File: src/rtl/player_controller.sv
// player_controller
// Converts debounced button levels into the sprite position, facing direction
// and player state used by the sprite renderer. Position, direction and state
// change only once per frame, on the cycle after vsync is seen falling. This
// keeps the sprite from tearing mid-frame.
//
// Ports:
//   pixel_clk_in     pixel clock
//   rst_in           synchronous active-high reset
//   vsync_in         VGA vertical sync, active low
//   left_in/right_in/up_in/down_in  direction buttons, level
//   grab_in          grab/drop button, level; a rising level toggles holding
//   chop_in          chop button, level; starts a chop when idle and empty-handed
//   x_out, y_out     sprite top-left position in pixels
//   player_direction 0 left, 1 right, 2 up, 3 down
//   player_state     [1:0] activity (0 idle, 1 walk, 2 chop), [2] holding, [3] zero
//   chop_done_out    one-cycle pulse when a chop runs to completion
module player_controller #(
   parameter int unsigned START_X     = 100,
   parameter int unsigned START_Y     = 100,
   parameter int unsigned SPEED       = 4,
   parameter int unsigned MIN_X       = 32,
   parameter int unsigned MAX_X       = 576,
   parameter int unsigned MIN_Y       = 32,
   parameter int unsigned MAX_Y       = 416,
   parameter int unsigned CHOP_FRAMES = 60
) (
   input  logic        pixel_clk_in,
   input  logic        rst_in,
   input  logic        vsync_in,
   input  logic        left_in,
   input  logic        right_in,
   input  logic        up_in,
   input  logic        down_in,
   input  logic        grab_in,
   input  logic        chop_in,
   output logic [10:0] x_out,
   output logic [9:0]  y_out,
   output logic [1:0]  player_direction,
   output logic [3:0]  player_state,
   output logic        chop_done_out
);

   localparam int unsigned XW = 11;
   localparam int unsigned YW = 10;
   localparam int unsigned PW = 12;   // signed working width for position math
   localparam int unsigned CW = 8;    // chop frame counter width

   localparam logic [1:0] DIR_LEFT  = 2'd0;
   localparam logic [1:0] DIR_RIGHT = 2'd1;
   localparam logic [1:0] DIR_UP    = 2'd2;
   localparam logic [1:0] DIR_DOWN  = 2'd3;

   typedef enum logic [1:0] {
      IDLE = 2'd0,
      WALK = 2'd1,
      CHOP = 2'd2
   } state_t;

   state_t         state_q, state_d;
   logic [XW-1:0]  x_q, x_d;
   logic [YW-1:0]  y_q, y_d;
   logic [1:0]     dir_q, dir_d;
   logic [CW-1:0]  cnt_q, cnt_d;
   logic           hold_q, hold_d;
   logic           grab_q, grab_d;
   logic           done_q, done_d;
   logic           vsync_q;
   logic           frame_tick;

   logic           dir_any;
   logic [1:0]     dir_sel;
   logic signed [PW-1:0] x_ext, y_ext;
   logic signed [PW-1:0] x_step, y_step;
   logic signed [PW-1:0] x_mov, y_mov;
   logic signed [PW-1:0] x_clamp, y_clamp;

   // Direction select: up > down > left > right
   always_comb begin
      dir_any = up_in | down_in | left_in | right_in;
      dir_sel = DIR_RIGHT;
      if (up_in)
         dir_sel = DIR_UP;
      else if (down_in)
         dir_sel = DIR_DOWN;
      else if (left_in)
         dir_sel = DIR_LEFT;
   end

   // Candidate position one step in the selected direction, clamped to the play area
   always_comb begin
      x_ext  = signed'(PW'(x_q));
      y_ext  = signed'(PW'(y_q));
      x_step = '0;
      y_step = '0;
      case (dir_sel)
         DIR_LEFT:  x_step = -signed'(PW'(SPEED));
         DIR_RIGHT: x_step =  signed'(PW'(SPEED));
         DIR_UP:    y_step = -signed'(PW'(SPEED));
         default:   y_step =  signed'(PW'(SPEED));
      endcase
      x_mov = x_ext + x_step;
      y_mov = y_ext + y_step;

      x_clamp = x_mov;
      if (x_mov < signed'(PW'(MIN_X)))
         x_clamp = signed'(PW'(MIN_X));
      else if (x_mov > signed'(PW'(MAX_X)))
         x_clamp = signed'(PW'(MAX_X));

      y_clamp = y_mov;
      if (y_mov < signed'(PW'(MIN_Y)))
         y_clamp = signed'(PW'(MIN_Y));
      else if (y_mov > signed'(PW'(MAX_Y)))
         y_clamp = signed'(PW'(MAX_Y));
   end

   // Next-state logic; everything holds unless this is the frame tick
   always_comb begin
      state_d = state_q;
      x_d     = x_q;
      y_d     = y_q;
      dir_d   = dir_q;
      cnt_d   = cnt_q;
      hold_d  = hold_q;
      grab_d  = grab_q;
      done_d  = 1'b0;

      if (frame_tick) begin
         // Holding toggles on a grab press that was not already held last frame
         grab_d = grab_in;
         hold_d = hold_q ^ (grab_in & ~grab_q);

         // Any direction wins over chop, and also aborts a running chop
         if (dir_any) begin
            state_d = WALK;
            dir_d   = dir_sel;
            x_d     = XW'(x_clamp);
            y_d     = YW'(y_clamp);
            cnt_d   = '0;
         end else begin
            case (state_q)
               IDLE, WALK: begin
                  if (chop_in && !hold_q) begin
                     state_d = CHOP;
                     cnt_d   = CW'(CHOP_FRAMES);
                  end else begin
                     state_d = IDLE;
                  end
               end
               CHOP: begin
                  // Counter at 1 means this tick brings it to zero
                  if (cnt_q <= CW'(1)) begin
                     state_d = IDLE;
                     cnt_d   = '0;
                     done_d  = 1'b1;
                  end else begin
                     cnt_d = cnt_q - CW'(1);
                  end
               end
               default: begin
                  state_d = IDLE;
                  cnt_d   = '0;
               end
            endcase
         end
      end
   end

   // State register plus vsync edge detection
   always_ff @(posedge pixel_clk_in) begin
      if (rst_in) begin
         state_q    <= IDLE;
         x_q        <= XW'(START_X);
         y_q        <= YW'(START_Y);
         dir_q      <= DIR_DOWN;
         cnt_q      <= '0;
         hold_q     <= 1'b0;
         grab_q     <= 1'b0;
         done_q     <= 1'b0;
         vsync_q    <= 1'b1;
         frame_tick <= 1'b0;
      end else begin
         state_q    <= state_d;
         x_q        <= x_d;
         y_q        <= y_d;
         dir_q      <= dir_d;
         cnt_q      <= cnt_d;
         hold_q     <= hold_d;
         grab_q     <= grab_d;
         done_q     <= done_d;
         vsync_q    <= vsync_in;
         // Strobe follows the edge where the sampled vsync goes high to low
         frame_tick <= vsync_q & ~vsync_in;
      end
   end

   assign x_out            = x_q;
   assign y_out            = y_q;
   assign player_direction = dir_q;
   assign player_state     = {1'b0, hold_q, state_q};
   assign chop_done_out    = done_q;

endmodule

File: config.mk
export PLATFORM = asap7
export DESIGN_NAME = player_controller
export DESIGN_NICKNAME = d
export VERILOG_FILES = /design/src/rtl/player_controller.sv
export SDC_FILE = /design/constraint.sdc
export NUM_CORES = 1
export LEC_CHECK = 0
export CORE_MARGIN = 2
export CORE_UTILIZATION = 50
export CORNER = BC
export DETAILED_ROUTE_END_ITERATION = 8
export DONT_BUFFER_PORTS = 1
export PLACE_DENSITY_LB_ADDON = 0.15
export SLEW_MARGIN = 20
export SYNTH_ARGS = -nofsm -noshare
export SYNTH_HDL_FRONTEND = slang
export SYNTH_SLANG_ARGS = --single-unit
File: constraint.sdc
# times in ps, capacitances in fF
create_clock -name pixel_clk_in -period 420 [get_ports pixel_clk_in]
set_clock_uncertainty 15 [all_clocks]
set_input_delay 63 -clock pixel_clk_in [delete_from_list [all_inputs] [get_ports pixel_clk_in]]
set_output_delay 63 -clock pixel_clk_in [all_outputs]
set_load 1 [all_outputs]
==> out/results.ini, run 1 <==
[timing]
fin_crit_sh = 0.819
grt_setup_unrepaired = no
slew-limit-headroom = 0.701
slew_violations = 0
hold_violations = 0
fmax_ghz = 2.91
setup_viol_count_final = 0
fin_tns_setup_ps = 0
worst_hold_slack_ps = 3.28
worst_slew_pin_slew_ps = 95.8
min_period_ps = 344

[logic_synthesis]
synth_top_cell_by_area = DFFHQNx1
synth_commonest_cells = 38 x INVx1, 32 x DFFHQNx1, 21 x AND2x2
synth_most_common_cell = INVx1
yosys-top-cells-area = DFFHQNx1 27%, XNOR2x2 7.4%, AND2x2 5.3%, OA21x2 5.3%, INVx1 4.8%
syn_inst = 288
synthDistinctLibCells = 37
ys_ff_latch = 32
async_reset_ff_frac = 0
ys_seq_area_frac = 0.268
yosys.area.top_type_share = 0.268
synth_warnings = 1
netlist_area_um2 = 34.8
postSynthAreaPerCell_um2 = 0.121
synthFlopType = DFFHQNx1

[drt]
dr.pass1.iters = 4
routed-wl-m4_um = 84
drc_errors = 0
route.m3.wl_um = 313
drtIter0Drc = 87
drt_wl_total_um = 704
vias_per_cell = 7.32
drtAntennaViolNets = 0
routedWlPerCell_um = 2.06
vias = 2497
wl_m2_um = 281

[worst_setup_path]
worst_ep_required_time_ps = 438
path_cells = NOR2x1, AOI21x1, OA21x2, OA21x2, OA21x2, FAx1, XNOR2x2, XNOR2x2, OA211x2, NAND2x1, AND5x1, AND2x2, AO22x1, AND2x2
cp_slowest_stage_delay_ps = 53
crit_arrival_ps = 362
startpoint_type = register
path_class = register to register
end_kind = register
path_delay_family = compound AO/OA/AOI/OAI gates
cp_common_cell = OA21x2
cp_max_fo = 5
slowest_stage = DFFHQNx1
crit_buf_inv = 0

[layout]
final_layout_size_suffix_gt1_frac = 0.310
antennaDiodeCount = 0
fin_nets = 293
area_delta_synth_final_pct = 2.77
instances_no_fill = 341

[clock_network]
cts_hold_buf = 0
clock-sinks = 32
postCtsSetupBuffers = 0
h-tree-depth = 2
insertion_delay_ps = 38
ctsResizeCount = 0
clockBufferDepth = 2
path_clk_slew_ps = 24
tritoncts = built
cts_made_buffers = 5
root_buffer = BUFx2

[flow_run]
drv_cap = 0

[die]
rows = 30
die_w_um = 12.3
start_util = 0.519
die_y_um = 12.3
coreArea_um2 = 66.9
pin_count = 37
dieArea_um2 = 152

[placement]
dpl.hpwl_um = 540
place.gp.congestion = 0.605
io_buffer_count = 0
dp_cells = 333

[global_route]
grt_pass1_vias = 2226
grt_pass1_wl_mm = 1.11
grt-ovfl-total = 0
track_usage = 0.0558
grt_max_degree = 18

[power_and_ir_drop]
p_per_area_nw_per_um2 = 8270
leakagePower_nw = 22.7
p_total_w = 0.000295
ir_worst_vdd_uv = 1730

[hold_path]
hold_class = input pin to register

[run_status]
status = completed

==> worst reg2reg max path: stages (launching register included) <==
cell and delay (ps):
DFFHQNx1 53, NOR2x1 13, AOI21x1 8, OA21x2 22, OA21x2 19, OA21x2 18, FAx1 17, XNOR2x2 26
XNOR2x2 26, OA211x2 27, NAND2x1 8, AND5x1 34, AND2x2 21, AO22x1 16, AND2x2 14
==> routing by layer <==
layer / vias to the layer above / GRT usage / part of all wire
M3: 161 / 0.103 / 0.44
M6: 0 / 0 / 0
M4: 26 / 0.0260 / 0.12
M2: 1353 / 0.131 / 0.40
M1: 957 / - / -
M5: 0 / 0.0127 / 0.036
M7: - / 0 / 0
==> metrics by stage <==
stage               utilization  instance area (µm²)  worst slack, ps
floorplan                     -                 35.0             37.0
global placement          0.524                 35.1             47.0
detailed placement        0.524                 35.1             41.6
CTS                       0.534                 35.7             76.8
global route              0.534                 35.7             68.9
finish                    0.534                 35.7             76.1
==> cells by family after synthesis <==
| kind of cell | after synthesis | share of synthesized area |
|---|---|---|
| other | 1 | 0.00126 |
| AND/OR/NAND/NOR | 98 | 0.268 |
| buffers and inverters | 62 | 0.104 |
| flip-flops | 32 | 0.268 |
| XOR/XNOR | 19 | 0.0877 |
| adder cells (fa/ha/maj) | 4 | 0.0235 |
| AO/OA/AOI/OAI | 72 | 0.247 |
==> path summary, 6_finish.rpt <==
| check | start | to | slack, ps | depth (start not counted) |
|---|---|---|---|---|
| max | y_out[3] | y_out[3] | 76 | 14 |
| max reg2reg | y_out[3] | y_out[3] | 76 | 14 |
| min reg2reg | vsync_q | frame_tick | 24 | 2 |
| min | rst_in | cnt_q[2] | 3 | 1 |
==> cell usage in the layout (no fill, tap or decap), drive strengths merged <==
| cell type | count |
|---|---|
| AND2 | 21 |
| AND3 | 17 |
| AND4 | 12 |
| AND5 | 4 |
| AO21 | 14 |
| AO211 | 1 |
| AO22 | 3 |
| AO221 | 5 |
| AO31 | 1 |
| AO32 | 2 |
| AOI21 | 5 |
| AOI211 | 6 |
| AOI22 | 2 |
| BUF | 9 |
| DFFHQN | 32 |
| FA | 4 |
| INV | 40 |
| NAND2 | 12 |
| NOR2 | 9 |
| NOR3 | 2 |
| OA21 | 18 |
| OA211 | 8 |
| OAI21 | 6 |
| OAI22 | 1 |
| OR2 | 5 |
| OR3 | 7 |
| OR4 | 8 |
| OR5 | 1 |
| TIELO | 7 |
| XNOR2 | 16 |
| XOR2 | 3 |
==> flip-flops by register name, indices dropped and copies added (netlist names) <==
name / cells
state_q: 2
hold_q: 1
player_direction: 2
frame_tick: 1
vsync_q: 1
y_out: 7
grab_q: 1
cnt_q: 8
chop_done_out: 1
x_out: 8
==> report_power, final <==
group / internal (W) / switching (W) / total (W) / leakage, nW
Clock: 0.0000287 / 0.0000416 / 0.0000703 / 0.440
Sequential: 0.000124 / 0.0000108 / 0.000135 / 4.93
Combinational: 0.0000476 / 0.0000421 / 0.0000897 / 17.3
==> final cells by class <==
class / count / area (µm²)
Timing Repair Buffer: 2 / 0.175
Clock buffer: 7 / 0.598
Inverter: 39 / 1.72
Tie cell: 7 / 0.306
Tap cell: 60 / 1.75
Fill cell: 362 / 31.2
Clock inverter: 1 / 0.0729
Sequential cell: 32 / 9.33
Multi-Input combinational cell: 193 / 21.8
No activity file was read; power rests on OpenSTA's default activity.
==> run 2, diff against run 1 <==
ABC_AREA = 1   (was default)
clock period = 340 ps   (was 420 ps; I/O delays follow)
==> out/results.ini, run 2 <==
[timing]
fin_crit_sh = 0.912  ; +0.0935
setup_viol_count_final = 0  ; unchanged
fmax_ghz = 3.22  ; +11%
slew-limit-headroom = 0.762  ; +0.0611
grt_setup_unrepaired = no
hold_violations = 0  ; unchanged
worst_slew_pin_slew_ps = 76.2  ; -19.5 ps
min_period_ps = 310  ; -33.7 ps
worst_slack_ps = 29.8  ; -46.3 ps
fin_tns_setup_ps = 0  ; unchanged
slew_violations = 0  ; unchanged

[clock_network]
tritoncts = built
path_clk_slew_ps = 23  ; -2 ps
clock-sinks = 32  ; unchanged
h-tree-depth = 2  ; unchanged
root_buffer = BUFx2
insertion_delay_ps = 37  ; about the same
cts_made_buffers = 5  ; unchanged
ctsResizeCount = 0  ; unchanged
clockBufferDepth = 2  ; unchanged

[logic_synthesis]
synthDistinctLibCells = 30  ; -19%
ys_seq_area_frac = 0.235  ; -0.0339
yosys-top-cells-area = DFFHQNx1 23%, XOR2x2 8.1%, NAND3x1 6.9%, NOR2x1 6.8%, AOI21x1 6.7%
netlist_area_um2 = 39.8  ; +14%
synth_warnings = 1  ; unchanged
yosys.area.top_type_share = 0.235  ; -0.0339
async_reset_ff_frac = 0  ; unchanged
synthFlopType = DFFHQNx1
ys_ff_latch = 32  ; unchanged
synth_commonest_cells = 55 x INVx1, 32 x DFFHQNx1, 31 x NOR2x1
syn_inst = 343  ; +19%
synth_most_common_cell = INVx1
synth_top_cell_by_area = DFFHQNx1
postSynthAreaPerCell_um2 = 0.116  ; -3.9%

[layout]
final_area_um2 = 42.1  ; +18%
layout_commonest_cell = INVx1
instances_no_fill = 414  ; +21%
nFillCells = 432  ; +19%
post-route-util = 0.550  ; +0.0165
area_delta_synth_final_pct = 5.87
final_layout_size_suffix_gt1_frac = 0.220  ; -0.0896
final_cell_mix = 55 x INVx1, 32 x DFFHQNx1, 31 x NOR2x1
fin_nets = 363  ; +24%
antennaDiodeCount = 0  ; unchanged

[worst_setup_path]
startpoint_type = register
crit_arrival_ps = 327  ; -35 ps
path_class = register to register
worst_ep_required_time_ps = 357  ; -81 ps
cp_max_fo = 3  ; -2
end_kind = register

[drt]
vias = 2651  ; +6.2%
drc_errors = 0  ; unchanged
route.m3.wl_um = 400  ; +28%
routed-wl-m4_um = 41  ; -51%
drt_wl_total_um = 744  ; +5.7%
drtIter0Drc = 46  ; -47%
drtAntennaViolNets = 0  ; unchanged
dr.pass1.iters = 3  ; -1
vias_per_cell = 6.40  ; -13%
wl_m2_um = 269  ; -4.3%
routedWlPerCell_um = 1.80  ; -13%

[die]
start_util = 0.520  ; about the same
dieArea_um2 = 167  ; +9.6%
die_w_um = 12.9  ; +4.7%
pin_count = 37  ; unchanged
coreArea_um2 = 76.5  ; +14%
rows = 32  ; +6.7%
die_y_um = 12.9  ; +4.7%

[power_and_ir_drop]
leakagePower_nw = 26.3  ; +16%
ir_worst_vdd_uv = 2210  ; +28%
p_per_area_nw_per_um2 = 9400  ; +14%

[placement]
dp_cells = 403  ; +21%
place.gp.congestion = 0.555  ; -8.2%
dpl_cell_area_um2 = 41.2  ; +18%
dpl.hpwl_um = 616  ; +14%
io_buffer_count = 0  ; unchanged
pre_cts_ws_ps = 22.7  ; -18.9 ps

[global_route]
track_usage = 0.0559  ; +0.000129
grt_pass1_vias = 2587  ; +16%
grt_max_degree = 16  ; -2
grt-ovfl-total = 0  ; unchanged
grt_pass1_wl_mm = 1.23  ; +10%

[hold_path]
hold_class = input pin to register

[run_status]
status = completed

[flow_run]
drv_cap = 0  ; unchanged

run 2: per-layer routing:
| metal | vias up | track usage | part of all wire |
|---|---|---|---|
| M7 | - | 0 | 0 |
| M4 | 38 | 0.0163 | 0.055 |
| M3 | 90 | 0.125 | 0.54 |
| M6 | 0 | 0 | 0 |
| M5 | 2 | 0.0147 | 0.043 |
| M1 | 1097 | - | - |
| M2 | 1424 | 0.112 | 0.36 |
run 2: critical path, stage by stage (launching register included):
cell and delay, ps:
DFFHQNx1 50, INVx1 19, OA21x2 20, OA21x2 19, AOI21x1 13, FAx1 21, XOR2x2 31, XOR2x2 26
OA211x2 21, NOR2x1 13, AND2x2 24, NAND2x1 14, OAI21x1 10, NAND2x1 9
run 2: power by group:
part	switching [W]	internal (W)	leakage, nW
sequential	0.00000990	0.000153	4.95
combinational	0.0000867	0.0000643	21.0
clock	0.0000476	0.0000339	0.391
total	0.000144	0.000252	26.3
run 2: through the flow:
step	hold slack, ps	power (W)
finish	3.93	0.000396
global route	2.86	0.000408
CTS	0.274	0.000397
detailed placement	18.0	0.000318
global placement	17.7	0.000318
floorplan	17.6	0.000309
run 2: repair_timing:
action,4_1_cts,5_1_grt
hold buffers,2,2
endpoints found under the hold margin,11,1
setup buffers,0,0
run 2: area by class of cell:
class                           instances  area [µm²]  area share
Clock buffer                            7       0.598      0.0142
Inverter                               59        2.64      0.0627
Multi-Input combinational cell        233        26.4       0.626
Sequential cell                        32        9.33       0.222
Tap cell                               64        1.87      0.0443
Tie cell                                7       0.306     0.00727
Timing Repair Buffer                   12       0.991      0.0235
run 2: final timing paths:
check        cells past startpoint  slack, ps     start          to
max                             13         30  y_out[3]    y_out[5]
min                              2          4    rst_in  frame_tick
max reg2reg                     13         30  y_out[3]    y_out[5]
min reg2reg                      1         18   vsync_q  frame_tick
run 2: kinds of logic after synthesis:
family | after synthesis | share of synthesized area
AND/OR/NAND/NOR | 116 | 0.301
AO/OA/AOI/OAI | 90 | 0.248
buffers and inverters | 77 | 0.101
flip-flops | 32 | 0.235
XOR/XNOR | 23 | 0.0931
adder cells (fa/ha/maj) | 4 | 0.0205
other | 1 | 0.00110
==> run 3, diff against run 2 <==
ABC_AREA = default   (was 1)
REMOVE_ABC_BUFFERS = 1   (was default)
==> out/results.ini, run 3 (synthesis results as in run 1) <==
[clock_network]
tritoncts = built
clock-sinks = 32  ; unchanged
root_buffer = BUFx2
path_clk_slew_ps = 25  ; +2 ps
clockBufferDepth = 2  ; unchanged
h-tree-depth = 2  ; unchanged
insertion_delay_ps = 37  ; about the same
cts_made_buffers = 5  ; unchanged

[worst_setup_path]
r2r-end = y_out[3]
cp_max_fo = 4  ; +1
end_kind = register
path_cells = NOR2x1, AOI21x1, OA21x2, OA21x2, OA21x2, FAx1, XNOR2x2, XNOR2x2, OA211x2, NAND2x1, AND5x1, AND2x2, AO22x1, AND2x2
startpoint_type = register
crit_arrival_ps = 349  ; +22 ps
ff2ff_setup_slack_ps = 8  ; -22 ps
cp_common_cell = OA21x2
cp_slowest_stage_delay_ps = 48  ; -2 ps
slowest_stage = DFFHQNx1
r2r-start = y_out[3]
path_class = register to register
reg2regPathDepth = 14  ; +1
worst_ep_required_time_ps = 357  ; about the same

[layout]
final_layout_size_suffix_gt1_frac = 0.336  ; +0.116
final_cell_mix = 38 x INVx1, 32 x DFFHQNx1, 21 x AND2x2
layout_commonest_cell = INVx1
antennaDiodeCount = 0  ; unchanged
area_delta_synth_final_pct = 5.96  ; about the same
fin_nets = 304  ; -16%
nFillCells = 374  ; -13%
final_area_um2 = 36.8  ; -13%
post-route-util = 0.550  ; about the same

[drt]
drc_errors = 0  ; unchanged
vias_per_cell = 7.13  ; +11%
vias = 2509  ; -5.4%
routedWlPerCell_um = 2.03  ; +13%
drt_wl_total_um = 716  ; -3.8%
drtIter0Drc = 69  ; +50%
drtAntennaViolNets = 0  ; unchanged
dr.pass1.iters = 4  ; +1

[timing]
hold_violations = 0  ; unchanged
setup_viol_count_final = 0  ; unchanged
fin_tns_setup_ps = 0  ; unchanged
fmax_ghz = 3.01  ; -6.5%
worst_slack_ps = 8.22  ; -21.6 ps
slew-limit-headroom = 0.697  ; -0.0648
worst_slew_pin_slew_ps = 97.0  ; +20.7 ps
grt_setup_unrepaired = no
fin_crit_sh = 0.976  ; +0.0635
slew_violations = 0  ; unchanged
min_period_ps = 332  ; +21.6 ps
worst_hold_slack_ps = 2.37  ; -1.55 ps

[hold_path]
hold_start = rst_in
whs_path_depth = 1  ; -1
hold_end = player_direction[0]
hold_class = input pin to register

[global_route]
track_usage = 0.0567  ; +0.000788
grt_pass1_vias = 2228  ; -14%
grt-ovfl-total = 0  ; unchanged
grt_pass1_wl_mm = 1.12  ; -9.0%
grt_max_degree = 18  ; +2

[placement]
place.gp.congestion = 0.587  ; +5.8%
dpl.hpwl_um = 541  ; -12%
io_buffer_count = 0  ; unchanged
dpl_cell_area_um2 = 35.7  ; -13%
pre_cts_ws_ps = -4.87  ; -27.6 ps

[die]
dieArea_um2 = 152  ; -8.8%
die_w_um = 12.3  ; -4.5%
coreArea_um2 = 66.9  ; -13%
rows = 30  ; -6.3%
pin_count = 37  ; unchanged
start_util = 0.519  ; about the same
die_y_um = 12.3  ; -4.5%

[power_and_ir_drop]
ir_worst_vdd_uv = 2520  ; +14%
leakagePower_nw = 23.8  ; -9.5%
p_per_area_nw_per_um2 = 10400  ; +11%

[flow_run]
drv_cap = 0  ; unchanged

[run_status]
status = completed

==> run 3: cell types whose count changed in the layout (fill, tap and decap cells not counted), moves of 7 or more <==
| cell | before | now |
|---|---|---|
| NOR2x1 | 31 | 9 |
| OR3x1 | 0 | 7 |
| NAND2x1 | 27 | 12 |
| XOR2x2 | 20 | 3 |
| NAND3x1 | 17 | 0 |
| AND2x2 | 10 | 21 |
| INVx1 | 55 | 38 |
| AND4x1 | 1 | 11 |
| AO21x1 | 28 | 13 |
| XNOR2x2 | 2 | 16 |
| OAI21x1 | 19 | 6 |
| AOI21x1 | 23 | 5 |
==> run 3: cell type report <==
type                       count  area [µm²]  area share
tie                            7       0.306     0.00831
clock inverter                 1      0.0729     0.00198
tap                           60        1.75      0.0475
multi-input combinational    193        21.8       0.591
clock buffer                   7       0.671      0.0182
sequential                    32        9.33       0.253
inverter                      39        1.72      0.0467
timing repair buffer          13        1.21      0.0329
==> run 3: how the worst max path moves through the flow <==
stage,startpoint,to,slack (ps),cells after the start
after global routing,y_out[3],y_out[3],0.9,14
final,y_out[3],y_out[3],8,14
after detailed placement,up_in,y_out[3],-5,14
after CTS,y_out[3],y_out[3],7,14
after global placement,up_in,y_out[3],-3,14
after floorplan,up_in,x_out[2],-21,12
==> run 3: layer usage <==
| layer | track usage | up-vias | routed length [µm] |
|---|---|---|---|
| M4 | 0.0247 | 22 | 85 |
| M5 | 0.00944 | 0 | 15 |
| M6 | 0 | 0 | 0 |
| M3 | 0.104 | 160 | 314 |
| M7 | 0 | - | 0 |
| M1 | - | 979 | - |
| M2 | 0.138 | 1348 | 301 |
==> run 3: what timing repair did <==
item / CTS / global route
setup buffers: 0 / 1
endpoints found under the setup margin: 0 / 1
hold endpoints to repair: 8 / 0
gates resized for setup: 0 / 0
hold buffers: 3 / 0
==> run 3: report_power, final <==
| part | internal [W] | switching, W |
|---|---|---|
| Clock | 0.0000450 | 0.0000527 |
| Combinational | 0.0000648 | 0.0000551 |
| Sequential | 0.000154 | 0.0000126 |
==> run 3: metrics by stage <==
| step | cells | power [W] |
|---|---|---|
| after floorplan | 271 | 0.000272 |
| after global placement | 340 | 0.000288 |
| after detailed placement | 340 | 0.000288 |
| after CTS | 351 | 0.000383 |
| after global routing | 352 | 0.000395 |
| final | 352 | 0.000384 |
==> run 3: critical path: cells and delay by family (launching register included) <==
kind / cells / cell delay, ps
DFF: 1 / 48
AOI/OAI and AO/OA: 6 / 108
and+or+nand+nor: 5 / 87
adders and majority gates: 1 / 18
xor gates and xnor gates: 2 / 50
